$ cat src/rtl/mem_arbiter.sv
// mem_arbiter: shares one single-port unified instruction/data memory between
// instruction fetch, CPU data load/store and the program loader. It runs one
// transaction at a time and uses a req/ack handshake for each requester.
//
// Build option:
//   ARB_RR_EN  When defined, data and fetch share a 1-bit last-served pointer.
//              When both request in the same IDLE cycle, the one not served
//              last wins. The loader always keeps top priority.
//              When undefined, priority is fixed: loader > data > fetch.
//
// Parameters:
//   ADDR_W  word-address width
//   DATA_W  data word width
//   RD_LAT  cycles from address valid to mem_rdata valid (legal range 1..15)
//
// Ports:
//   clk, rst                 clock; synchronous active-low reset
//   if_req/if_addr/if_ack    fetch requester (read only)
//   d_req/d_we/d_addr/d_wdata/d_ack   data requester (load or store)
//   ld_req/ld_addr/ld_wdata/ld_ack    loader requester (write only)
//   rdata                    registered read data, shared by all requesters
//   gnt_id                   current owner: 0 none, 1 fetch, 2 data, 3 loader
//   busy                     high whenever the FSM is not in IDLE
//   mem_addr/mem_we/mem_wdata/mem_rdata   memory array interface
//
// state  | meaning
// IDLE   | no owner; requests are sampled and arbitrated here only
// ACCESS | address/data presented for one cycle; write strobe if storing
// WAIT   | read in flight; count runs up to RD_LAT-1
// DONE   | owner's ack pulses; gnt_id clears on the way back to IDLE
module mem_arbiter #(
    parameter int ADDR_W = 30,
    parameter int DATA_W = 32,
    parameter int RD_LAT = 1
) (
    input  logic              clk,
    input  logic              rst,
    input  logic              if_req,
    input  logic [ADDR_W-1:0] if_addr,
    output logic              if_ack,
    input  logic              d_req,
    input  logic              d_we,
    input  logic [ADDR_W-1:0] d_addr,
    input  logic [DATA_W-1:0] d_wdata,
    output logic              d_ack,
    input  logic              ld_req,
    input  logic [ADDR_W-1:0] ld_addr,
    input  logic [DATA_W-1:0] ld_wdata,
    output logic              ld_ack,
    output logic [DATA_W-1:0] rdata,
    output logic [1:0]        gnt_id,
    output logic              busy,
    output logic [ADDR_W-1:0] mem_addr,
    output logic              mem_we,
    output logic [DATA_W-1:0] mem_wdata,
    input  logic [DATA_W-1:0] mem_rdata
);

    typedef enum logic [1:0] {
        IDLE   = 2'd0,
        ACCESS = 2'd1,
        WAIT   = 2'd2,
        DONE   = 2'd3
    } state_t;

    localparam logic [1:0] GNT_NONE = 2'd0;
    localparam logic [1:0] GNT_IF   = 2'd1;
    localparam logic [1:0] GNT_D    = 2'd2;
    localparam logic [1:0] GNT_LD   = 2'd3;
    localparam logic [3:0] LAT_LAST = 4'(RD_LAT - 1);

    state_t            state_q, state_d;
    logic [1:0]        gnt_q, gnt_d;
    logic              we_q, we_d;
    logic [ADDR_W-1:0] addr_q, addr_d;
    logic [DATA_W-1:0] wdata_q, wdata_d;
    logic [DATA_W-1:0] rdata_q, rdata_d;
    logic [3:0]        cnt_q, cnt_d;
    logic [2:0]        ack_q, ack_d;      // {ld, d, if}
    logic              busy_q, busy_d;
    logic              pick_data;
    logic [2:0]        owner_ack;

`ifdef ARB_RR_EN
    logic rr_data_last_q, rr_data_last_d;   // 1: data was the last of data/fetch served

    assign pick_data = d_req && !(if_req && rr_data_last_q);
`else
    assign pick_data = d_req;
`endif

    assign owner_ack = {gnt_q == GNT_LD, gnt_q == GNT_D, gnt_q == GNT_IF};

    always_comb begin
        state_d = state_q;
        gnt_d   = gnt_q;
        we_d    = we_q;
        addr_d  = addr_q;
        wdata_d = wdata_q;
        rdata_d = rdata_q;
        cnt_d   = cnt_q;
        ack_d   = 3'b000;
`ifdef ARB_RR_EN
        rr_data_last_d = rr_data_last_q;
`endif
        case (state_q)
            IDLE: begin
                if (ld_req) begin
                    gnt_d   = GNT_LD;
                    we_d    = 1'b1;
                    addr_d  = ld_addr;
                    wdata_d = ld_wdata;
                    state_d = ACCESS;
                end else if (pick_data) begin
                    gnt_d   = GNT_D;
                    we_d    = d_we;
                    addr_d  = d_addr;
                    wdata_d = d_wdata;
                    state_d = ACCESS;
`ifdef ARB_RR_EN
                    rr_data_last_d = 1'b1;
`endif
                end else if (if_req) begin
                    gnt_d   = GNT_IF;
                    we_d    = 1'b0;
                    addr_d  = if_addr;
                    wdata_d = '0;
                    state_d = ACCESS;
`ifdef ARB_RR_EN
                    rr_data_last_d = 1'b0;
`endif
                end
            end
            ACCESS: begin
                if (we_q) begin
                    state_d = DONE;
                    ack_d   = owner_ack;
                end else if (RD_LAT == 1) begin
                    rdata_d = mem_rdata;
                    state_d = DONE;
                    ack_d   = owner_ack;
                end else begin
                    cnt_d   = 4'd1;
                    state_d = WAIT;
                end
            end
            WAIT: begin
                if (cnt_q == LAT_LAST) begin
                    rdata_d = mem_rdata;
                    state_d = DONE;
                    ack_d   = owner_ack;
                end else begin
                    cnt_d = cnt_q + 4'd1;
                end
            end
            DONE: begin
                gnt_d   = GNT_NONE;
                state_d = IDLE;
            end
            default: state_d = IDLE;
        endcase
        busy_d = (state_d != IDLE);
    end

    always_ff @(posedge clk) begin
        if (!rst) begin
            state_q <= IDLE;
            gnt_q   <= GNT_NONE;
            we_q    <= 1'b0;
            addr_q  <= '0;
            wdata_q <= '0;
            rdata_q <= '0;
            cnt_q   <= 4'd0;
            ack_q   <= 3'b000;
            busy_q  <= 1'b0;
`ifdef ARB_RR_EN
            rr_data_last_q <= 1'b0;
`endif
        end else begin
            state_q <= state_d;
            gnt_q   <= gnt_d;
            we_q    <= we_d;
            addr_q  <= addr_d;
            wdata_q <= wdata_d;
            rdata_q <= rdata_d;
            cnt_q   <= cnt_d;
            ack_q   <= ack_d;
            busy_q  <= busy_d;
`ifdef ARB_RR_EN
            rr_data_last_q <= rr_data_last_d;
`endif
        end
    end

    // rst gates the strobe combinationally so a write caught by reset in its
    // ACCESS cycle never reaches the array.
    assign mem_we    = we_q && (state_q == ACCESS) && rst;
    assign mem_addr  = addr_q;
    assign mem_wdata = wdata_q;
    assign rdata     = rdata_q;
    assign gnt_id    = gnt_q;
    assign busy      = busy_q;
    assign if_ack    = ack_q[0];
    assign d_ack     = ack_q[1];
    assign ld_ack    = ack_q[2];

endmodule

$ cat config.mk
export PLATFORM = asap7
export DESIGN_NAME = mem_arbiter
export DESIGN_NICKNAME = d
export VERILOG_FILES = /design/src/rtl/mem_arbiter.sv
export SDC_FILE = /design/constraint.sdc
export NUM_CORES = 1
export LEC_CHECK = 0
export ABC_AREA = 0
export BUFFER_PORTS_ARGS = -buffer_cell BUFx2_ASAP7_75t_R
export CAP_MARGIN = 20
export CORE_UTILIZATION = 53
export CORNER = TC
export DETAILED_ROUTE_END_ITERATION = 8
export GPL_ROUTABILITY_DRIVEN = 0
export PLACE_DENSITY_LB_ADDON = 0.15
export SLEW_MARGIN = 20
export SYNTH_ARGS = -nofsm -noshare
export SYNTH_HDL_FRONTEND = slang
export SYNTH_SLANG_ARGS = --single-unit
$ cat constraint.sdc
# times in ps, capacitances in fF
create_clock -name clk -period 590 [get_ports clk]
set_input_delay 59 -clock clk [delete_from_list [all_inputs] [get_ports clk]]
set_output_delay 59 -clock clk [all_outputs]
set_load 5 [all_outputs]
==> results.json, run 1 <==
{
  "status": "finished clean",
  "core_um2": 149,
  "setup_viol": 0,
  "clk_path_buf_depth": 2,
  "endpoint_kind": "flop",
  "ys_types": 28,
  "synth_nets": 812,
  "fin_util_pct": 68.4,
  "cts_setup_buffers": 0,
  "period_needed_ps": 381,
  "hold_viol_final": 0,
  "seq_area_frac_synth_pct": 38.8,
  "grtUsageTotal_pct": 11.2,
  "htreeDepth": 3,
  "die_w_um": 14.3,
  "max-vdd-ir-drop_mv": 2.89,
  "syn_area_um2": 80.5,
  "cp-start-kind": "flop",
  "hold_start": "mem_rdata[13]",
  "vias": 6574,
  "r2r-end": "rdata[23]$_SDFFE_PN0P_",
  "critPathArrivalTime_ps": 435,
  "period_share_pct": 64.6,
  "yosys_warnings": 1,
  "num_rows": 45,
  "critical_path_class": "flop to flop",
  "drive_above_1_share_pct": 56.0,
  "holdPathEnd": "rdata[13]$_SDFFE_PN0P_",
  "reg2reg_from": "state_q[1]$_SDFF_PN0_",
  "drv_cap": 0,
  "numCtsBuffers": 9,
  "layout_common_cells": "BUFx2, DFFHQNx1, INVx1, AO21x1",
  "cts.clk_slew.worst_paths_ps": 30,
  "reg2reg_depth": 4,
  "wl_per_cell_um": 1.97,
  "hold_depth": 3,
  "place.detailed.hpwl_um": 1490,
  "final_common_cell": "BUFx2",
  "dr.pass1.iters": 5,
  "final-max-slew-violation-count": 0,
  "clk_latency_ps": 66,
  "vias_per_cell": 6.80,
  "area_delta_synth_final_pct": 26.6,
  "antenna_cells": 0,
  "grt_max_degree": 65,
  "grt_pass1_wl_um": 3010,
  "required_ps": 644,
  "instances_no_fill": 967,
  "drc": 0,
  "finClkSkew_ps": 4.08,
  "reg2reg_slack_ps": 209,
  "worst_slack_ps": 209,
  "ctsHoldBuffers": 0,
  "initial_core_util_pct": 54.0,
  "fin_nets": 1064,
  "syn_inst": 620,
  "first_iter_violations": 201,
  "yosys-top-cells-area": "DFFHQNx1, AO21x1, OA211x2",
  "power.leakage_nw": 87.4,
  "grt-ovfl-total": 0,
  "place_ws_ps": 206,
  "ys_ff_latch": 107,
  "setup_tns_ps": 0,
  "syn_avg_cell_area_um2": 0.130,
  "fmax_mhz": 2630,
  "dpl.cell_count": 951,
  "die_h_um": 14.3,
  "rsz0062_at_grt": "no",
  "fillCellCount": 814,
  "worst-path-max-fanout": 34,
  "grt_pass1_vias": 6444,
  "synth_largest_area_cell": "DFFHQNx1",
  "synth.top_cell.area_share_pct": 38.8,
  "post_cts_resize_count": 0,
  "clock_sinks": 107,
  "wl_um": 1900,
  "hold_path_class": "primary input to flop",
  "cts_root_buf": "BUFx4",
  "worst_pin_slew_ps": 199,
  "ioPinCount": 293,
  "port_buffers": 292,
  "postRouteAntennaNets": 0,
  "die-area_um2": 205,
  "cts_tree": "done",
  "powerDensity_nw_per_um2": 10800,
  "relSlewSlack_pct": 37.8
}
[cells in the mapped netlist (all sizes together)]
cell and n:
DFFHQN 107, INV 106, AO21 93, AND2 67
OA211 66, BUF 58, AND3 35, AO211 32
AO221 32, NAND2 5, OA21 4, AND4 2
AO32 2, OR3 2, XOR2 2, AOI21 1
NOR2 1, NOR3 1, OAI21 1, OR2 1
OR4 1, OR5 1
[worst max path at each step]
stage / endpoint / cells after the start / startpoint
floorplan: rdata[10]$_SDFFE_PN0P_ / 5 / state_q[1]$_SDFF_PN0_
global placement: rdata[30]$_SDFFE_PN0P_ / 3 / state_q[1]$_SDFF_PN0_
detailed placement: mem_wdata[3]$_SDFFE_PN0P_ / 7 / ld_req
CTS: rdata[20]$_SDFFE_PN0P_ / 4 / state_q[1]$_SDFF_PN0_
global route: rdata[10]$_SDFFE_PN0P_ / 4 / state_q[1]$_SDFF_PN0_
finish: rdata[23]$_SDFFE_PN0P_ / 4 / state_q[1]$_SDFF_PN0_
[cells by family after synthesis]
logic type / count (synthesis) / share of synthesized area [%]
AO/OA/AOI/OAI: 231 / 35.8
XOR/XNOR: 2 / 0.399
buffers and inverters: 164 / 11.9
flip-flops: 107 / 38.8
AND/OR/NAND/NOR: 116 / 13.0
[worst max-delay path, stage by stage (launching register included)]
cell      delay (ps)
DFFHQNx1         108
NOR3x2            96
AOI21x1           86
BUFx6f            43
OA211x2           30
[cell type report]
type	instances	area [um^2]	area share (%)
repair buffers	299	22.0	21.6
clock buffers	13	1.47	1.45
flip-flops and latches	107	31.2	30.6
clock inverters	3	0.219	0.215
multi-input cells	349	39.7	38.9
well taps	90	2.62	2.58
inverters	106	4.67	4.58
[registers in the layout, indices dropped and copies added, names as in the netlist]
signal,flops
mem_wdata,32
rdata,32
mem_addr,30
cnt_q,4
ack_q,3
gnt_id,2
state_q,2
busy,1
we_q,1
[routing by layer]
| metal | GRT usage (%) | up-vias | wire, um |
|---|---|---|---|
| M7 | 0 | - | 0 |
| M6 | 0 | 0 | 0 |
| M5 | 6.76 | 0 | 171 |
| M4 | 6.63 | 181 | 264 |
| M3 | 20.5 | 510 | 827 |
| M2 | 21.8 | 3237 | 641 |
| M1 | - | 2646 | - |
[stage by stage]
step	instance area [um^2]	power [W]	hold WS, ps
after floorplan	80.5	0.000879	54.4
final	102	0.00110	40.3
after detailed placement	100	0.000995	57.2
after CTS	102	0.00110	38.2
after global routing	102	0.00113	34.9
after global placement	100	0.000985	57.6
[report_power, final]
part | internal (W) | switching (W)
clock | 0.0000461 | 0.0000689
sequential | 0.000362 | 0.0000298
combinational | 0.000251 | 0.000340
total | 0.000658 | 0.000439
Note: power is estimated with default switching activity, not from simulation.
==> inputs of run 2 (changes only) <==
--- a/config.mk
+++ b/config.mk
@@ -8,7 +8,7 @@
 export ABC_AREA = 0
 export BUFFER_PORTS_ARGS = -buffer_cell BUFx2_ASAP7_75t_R
 export CAP_MARGIN = 20
-export CORE_UTILIZATION = 53
+export CORE_UTILIZATION = 44
 export CORNER = TC
 export DETAILED_ROUTE_END_ITERATION = 8
 export GPL_ROUTABILITY_DRIVEN = 0
==> constraint.sdc (replaced) <==
# times in ps, capacitances in fF
create_clock -name clk -period 345 [get_ports clk]
set_input_delay 34.5 -clock clk [delete_from_list [all_inputs] [get_ports clk]]
set_output_delay 34.5 -clock clk [all_outputs]
set_load 5 [all_outputs]
==> results.json, run 2 (synthesis results as in run 1) <==
{
  "clk_path_buf_depth": 2,
  "die_w_um": 15.5,
  "fillCellCount": 968,
  "first_iter_violations": 187,
  "finalInstanceArea_um2": 103,
  "grt_max_degree": 65,
  "final_common_cell": "BUFx2",
  "place_area_um2": 101,
  "rsz0062_at_grt": "no",
  "numCtsBuffers": 9,
  "drc": 0,
  "cts_tree": "done",
  "clockPowerShare_pct": 11.8,
  "holdPathEnd": "rdata[4]$_SDFFE_PN0P_",
  "worst_slack_ps": 38.2,
  "die-area_um2": 241,
  "ctsHoldBuffers": 0,
  "period_needed_ps": 307,
  "drive_above_1_share_pct": 56.3,
  "max-vdd-ir-drop_mv": 5.33,
  "cp-start-kind": "flop",
  "core_um2": 178,
  "fmax_mhz": 3260,
  "reg2reg_depth": 5,
  "regArea_um2": 31.2,
  "initial_core_util_pct": 45.2,
  "fin_nets": 1072,
  "cts.clk_slew.worst_paths_ps": 30,
  "period_share_pct": 88.9,
  "num_rows": 49,
  "crit_start": "state_q[1]$_SDFF_PN0_",
  "wl_per_cell_um": 2.09,
  "layout_common_cells": "BUFx2, DFFHQNx1, INVx1, AO21x1",
  "r2r-end": "mem_wdata[18]$_SDFFE_PN0P_",
  "htreeDepth": 3,
  "critical_path_class": "flop to flop",
  "place_ws_ps": 35.4,
  "vias": 6720,
  "holdWs_ps": 15.2,
  "required_ps": 407,
  "instances_no_fill": 982,
  "ioPinCount": 293,
  "setup_tns_ps": 0,
  "final-max-slew-violation-count": 0,
  "grt-ovfl-total": 0,
  "hold_viol_final": 0,
  "clk_latency_ps": 66,
  "worst-path-max-fanout": 24,
  "cts_setup_buffers": 0,
  "clock_sinks": 107,
  "power.leakage_nw": 89.3,
  "cts_root_buf": "BUFx4",
  "dpl.cell_count": 967,
  "endpoint_kind": "flop",
  "drv_cap": 0,
  "port_buffers": 292,
  "vias_per_cell": 6.84,
  "seqPwrFrac_pct": 34.4,
  "post_cts_resize_count": 0,
  "die_h_um": 15.5,
  "grt_pass1_vias": 6688,
  "relSlewSlack_pct": 51.4,
  "comb_power_share_pct": 53.8,
  "multiInputGateArea_um2": 39.7,
  "powerDensity_nw_per_um2": 18600,
  "dr.pass1.iters": 5,
  "worst_pin_slew_ps": 156,
  "p_sw_w": 0.000757,
  "grtUsageTotal_pct": 10.2,
  "critPathArrivalTime_ps": 368,
  "antenna_cells": 0,
  "postRouteAntennaNets": 0,
  "finClkSkew_ps": 4.48,
  "hold_path_class": "primary input to flop",
  "status": "finished clean",
  "reg2reg_slack_ps": 38,
  "internal_power_w": 0.00117,
  "area_delta_synth_final_pct": 28.3,
  "wl_um": 2060,
  "reg2reg_from": "state_q[1]$_SDFF_PN0_",
  "hold_depth": 3,
  "setup_viol": 0,
  "hold_start": "mem_rdata[4]",
  "grt_pass1_wl_um": 3220,
  "switching_share_pct": 39.4,
  "place.detailed.hpwl_um": 1590
}
[run 2: cell types whose count changed in the layout (fill, tap and decap cells not counted)]
cell | previous run | this run
INVx3 | 3 | 2
BUFx24 | 0 | 1
BUFx4f | 3 | 1
BUFx3 | 5 | 11
BUFx6f | 2 | 4
BUFx10 | 1 | 2
[run 2: per-stage QoR]
step / power, W / utilization, %
5_1_grt: 0.00199 / 58.0
3_5_place_dp: 0.00172 / 56.9
6_report: 0.00192 / 58.0
3_3_place_gp: 0.00171 / 56.9
2_1_floorplan: 0.00150 / -
4_1_cts: 0.00193 / 58.0
[run 2: area by class of cell]
class                      count  share of cell area (%)
tap                           98                    2.77
clock buffer                  13                    1.82
multi-input combinational    349                    38.4
sequential                   107                    30.2
clock inverter                 2                   0.141
timing repair buffer         307                    22.1
inverter                     106                    4.52
[run 2: how the worst max path moves through the flow]
| stage | to | depth (start not counted) |
|---|---|---|
| 2_1_floorplan | rdata[10]$_SDFFE_PN0P_ | 5 |
| 3_3_place_gp | mem_wdata[11]$_SDFFE_PN0P_ | 6 |
| 3_5_place_dp | mem_wdata[10]$_SDFFE_PN0P_ | 6 |
| 4_1_cts | mem_wdata[18]$_SDFFE_PN0P_ | 5 |
| 5_1_grt | mem_wdata[19]$_SDFFE_PN0P_ | 5 |
| 6_report | mem_wdata[18]$_SDFFE_PN0P_ | 5 |
[run 2: critical path, cell delays in order, from the launching register on]
cell	delay, ps
DFFHQNx1	92
AND2x4	31
OAI21x1	55
BUFx6f	48
AO221x1	35
OA211x2	35
[run 2: metal layers]
layer	global-route usage, %	wire length, um	vias to the layer above
M7	0	0	-
M6	0	0	0
M5	5.58	171	0
M4	6.28	275	171
M3	19.2	905	504
M2	19.5	705	3384
M1	-	-	2661
[run 2: power groups by stage]
stage	combinational, W	sequential [W]	clock, W
detailed placement	0.00104	0.000682	0
global route	0.00108	0.000669	0.000239
global placement	0.00103	0.000682	0
finish	0.00103	0.000662	0.000227
CTS	0.00104	0.000663	0.000230
floorplan	0.000827	0.000676	0
==> inputs of run 3 (changes only) <==
--- a/config.mk
+++ b/config.mk
@@ -13,6 +13,7 @@
 export DETAILED_ROUTE_END_ITERATION = 8
 export GPL_ROUTABILITY_DRIVEN = 0
 export PLACE_DENSITY_LB_ADDON = 0.15
+export RECOVER_POWER = 100
 export SLEW_MARGIN = 20
 export SYNTH_ARGS = -nofsm -noshare
 export SYNTH_HDL_FRONTEND = slang
==> results.json, run 3 (synthesis results as in run 1) <==
{
  "status": "finished clean",
  "cts_tree": "done",
  "grtUsageTotal_pct": 10.2,
  "clk_latency_ps": 66,
  "crit_start": "state_q[1]$_SDFF_PN0_",
  "instances_no_fill": 982,
  "grt_max_degree": 65,
  "setup_viol": 0,
  "required_ps": 406,
  "relSlewSlack_pct": 51.3,
  "switching_share_pct": 39.4,
  "powerDensity_nw_per_um2": 18600,
  "setup_tns_ps": 0,
  "final-max-slew-violation-count": 0,
  "cp-start-kind": "flop",
  "drc": 0,
  "seqPwrFrac_pct": 34.5,
  "ctsHoldBuffers": 0,
  "vias_per_cell": 6.82,
  "cp.buffers_inverters": 1,
  "vias": 6699,
  "cts.clk_slew.worst_paths_ps": 30,
  "max_stage_delay_ps": 92,
  "hold_start": "mem_rdata[4]",
  "holdPathEnd": "rdata[4]$_SDFFE_PN0P_",
  "drv_cap": 0,
  "path_cells": "AND2x4 > OAI21x1 > BUFx6f > AO221x1 > OA211x2",
  "clk_path_buf_depth": 2,
  "hold_path_class": "primary input to flop",
  "fmax_mhz": 3250,
  "fin_nets": 1072,
  "reg2reg_from": "state_q[1]$_SDFF_PN0_",
  "hold_depth": 3,
  "grt_pass1_wl_um": 3220,
  "num_rows": 49,
  "dpl.cell_count": 967,
  "reg2reg_slack_ps": 38,
  "cp_slowest_cell": "DFFHQNx1",
  "worst-path-max-fanout": 24,
  "die_w_um": 15.5,
  "drive_above_1_share_pct": 56.3,
  "critPathArrivalTime_ps": 369,
  "period_share_pct": 89.1,
  "worst_pin_slew_ps": 156,
  "period_needed_ps": 307,
  "die_h_um": 15.5,
  "holdWs_ps": 15.2,
  "endpoint_kind": "flop",
  "ioPinCount": 293,
  "comb_power_share_pct": 53.7,
  "htreeDepth": 3,
  "wl_per_cell_um": 2.09,
  "first_iter_violations": 187,
  "numCtsBuffers": 9,
  "area_delta_synth_final_pct": 28.2,
  "core_um2": 178,
  "max-vdd-ir-drop_mv": 4.99,
  "finClkSkew_ps": 4.49,
  "cts_setup_buffers": 0,
  "r2r-end": "mem_wdata[18]$_SDFFE_PN0P_",
  "cpLargestDelayFamily": "compound AO/OA/AOI/OAI gates",
  "fillCellCount": 969,
  "final_common_cell": "BUFx2",
  "place_ws_ps": 35.4,
  "place.detailed.hpwl_um": 1590,
  "internal_power_w": 0.00116,
  "p_sw_w": 0.000757,
  "clockPowerShare_pct": 11.8,
  "post_cts_resize_count": 0,
  "worst_slack_ps": 37.6,
  "reg2reg_depth": 5,
  "layout_common_cells": "BUFx2, DFFHQNx1, INVx1, AO21x1",
  "initial_core_util_pct": 45.2,
  "hold_viol_final": 0,
  "antenna_cells": 0,
  "power.leakage_nw": 89.2,
  "clock_sinks": 107,
  "rsz0062_at_grt": "no",
  "grt_pass1_vias": 6688,
  "wl_um": 2060,
  "die-area_um2": 241,
  "dr.pass1.iters": 4,
  "cts_root_buf": "BUFx4",
  "postRouteAntennaNets": 0,
  "grt-ovfl-total": 0,
  "critical_path_class": "flop to flop",
  "port_buffers": 292
}
[run 3: cell types whose count changed in the layout (fill, tap and decap cells not counted)]
cell	change
BUFx2	+3
BUFx3	-3
[run 3: final cells by class]
| class | instances | area [um^2] | area share, % |
|---|---|---|---|
| Timing Repair Buffer | 307 | 22.8 | 22.1 |
| Sequential cell | 107 | 31.2 | 30.2 |
| Tap cell | 98 | 2.86 | 2.77 |
| Multi-Input combinational cell | 349 | 39.7 | 38.4 |
| Clock inverter | 2 | 0.146 | 0.141 |
| Clock buffer | 13 | 1.88 | 1.82 |
| Inverter | 106 | 4.67 | 4.52 |
[run 3: worst register-to-register path: stages, from the launching register on]
cell and delay (ps):
DFFHQNx1 92, AND2x4 32, OAI21x1 55, BUFx6f 49, AO221x1 41, OA211x2 35
[run 3: per-stage QoR]
stage | total power (W) | instance area [um^2] | utilization [%]
floorplan | 0.00150 | 80.5 | -
global placement | 0.00171 | 101 | 56.9
detailed placement | 0.00172 | 101 | 56.9
CTS | 0.00193 | 103 | 58.0
global route | 0.00198 | 103 | 58.0
finish | 0.00192 | 103 | 58.0
[run 3: power groups by stage]
stage	sequential [W]	clock, W	combinational, W
finish	0.000662	0.000227	0.00103
global route	0.000669	0.000239	0.00108
CTS	0.000663	0.000230	0.00104
detailed placement	0.000682	0	0.00104
global placement	0.000682	0	0.00103
floorplan	0.000676	0	0.000827
[run 3: how the worst max path moves through the flow]
stage                                             to  depth (start not counted)
after floorplan               rdata[10]$_SDFFE_PN0P_                          5
after global placement    mem_wdata[11]$_SDFFE_PN0P_                          6
after detailed placement  mem_wdata[10]$_SDFFE_PN0P_                          6
after CTS                 mem_wdata[18]$_SDFFE_PN0P_                          5
after global routing      mem_wdata[19]$_SDFFE_PN0P_                          5
final                     mem_wdata[18]$_SDFFE_PN0P_                          5
[run 3: metal layers]
metal	up-vias	share of wire [%]	routed length, um	global-route usage (%)
M1	2661	-	-	-
M2	3337	34	692	19.5
M3	534	44	904	19.2
M4	167	14	289	6.28
M5	0	8.3	170	5.58
M6	0	0	0	0
M7	-	0	0	0
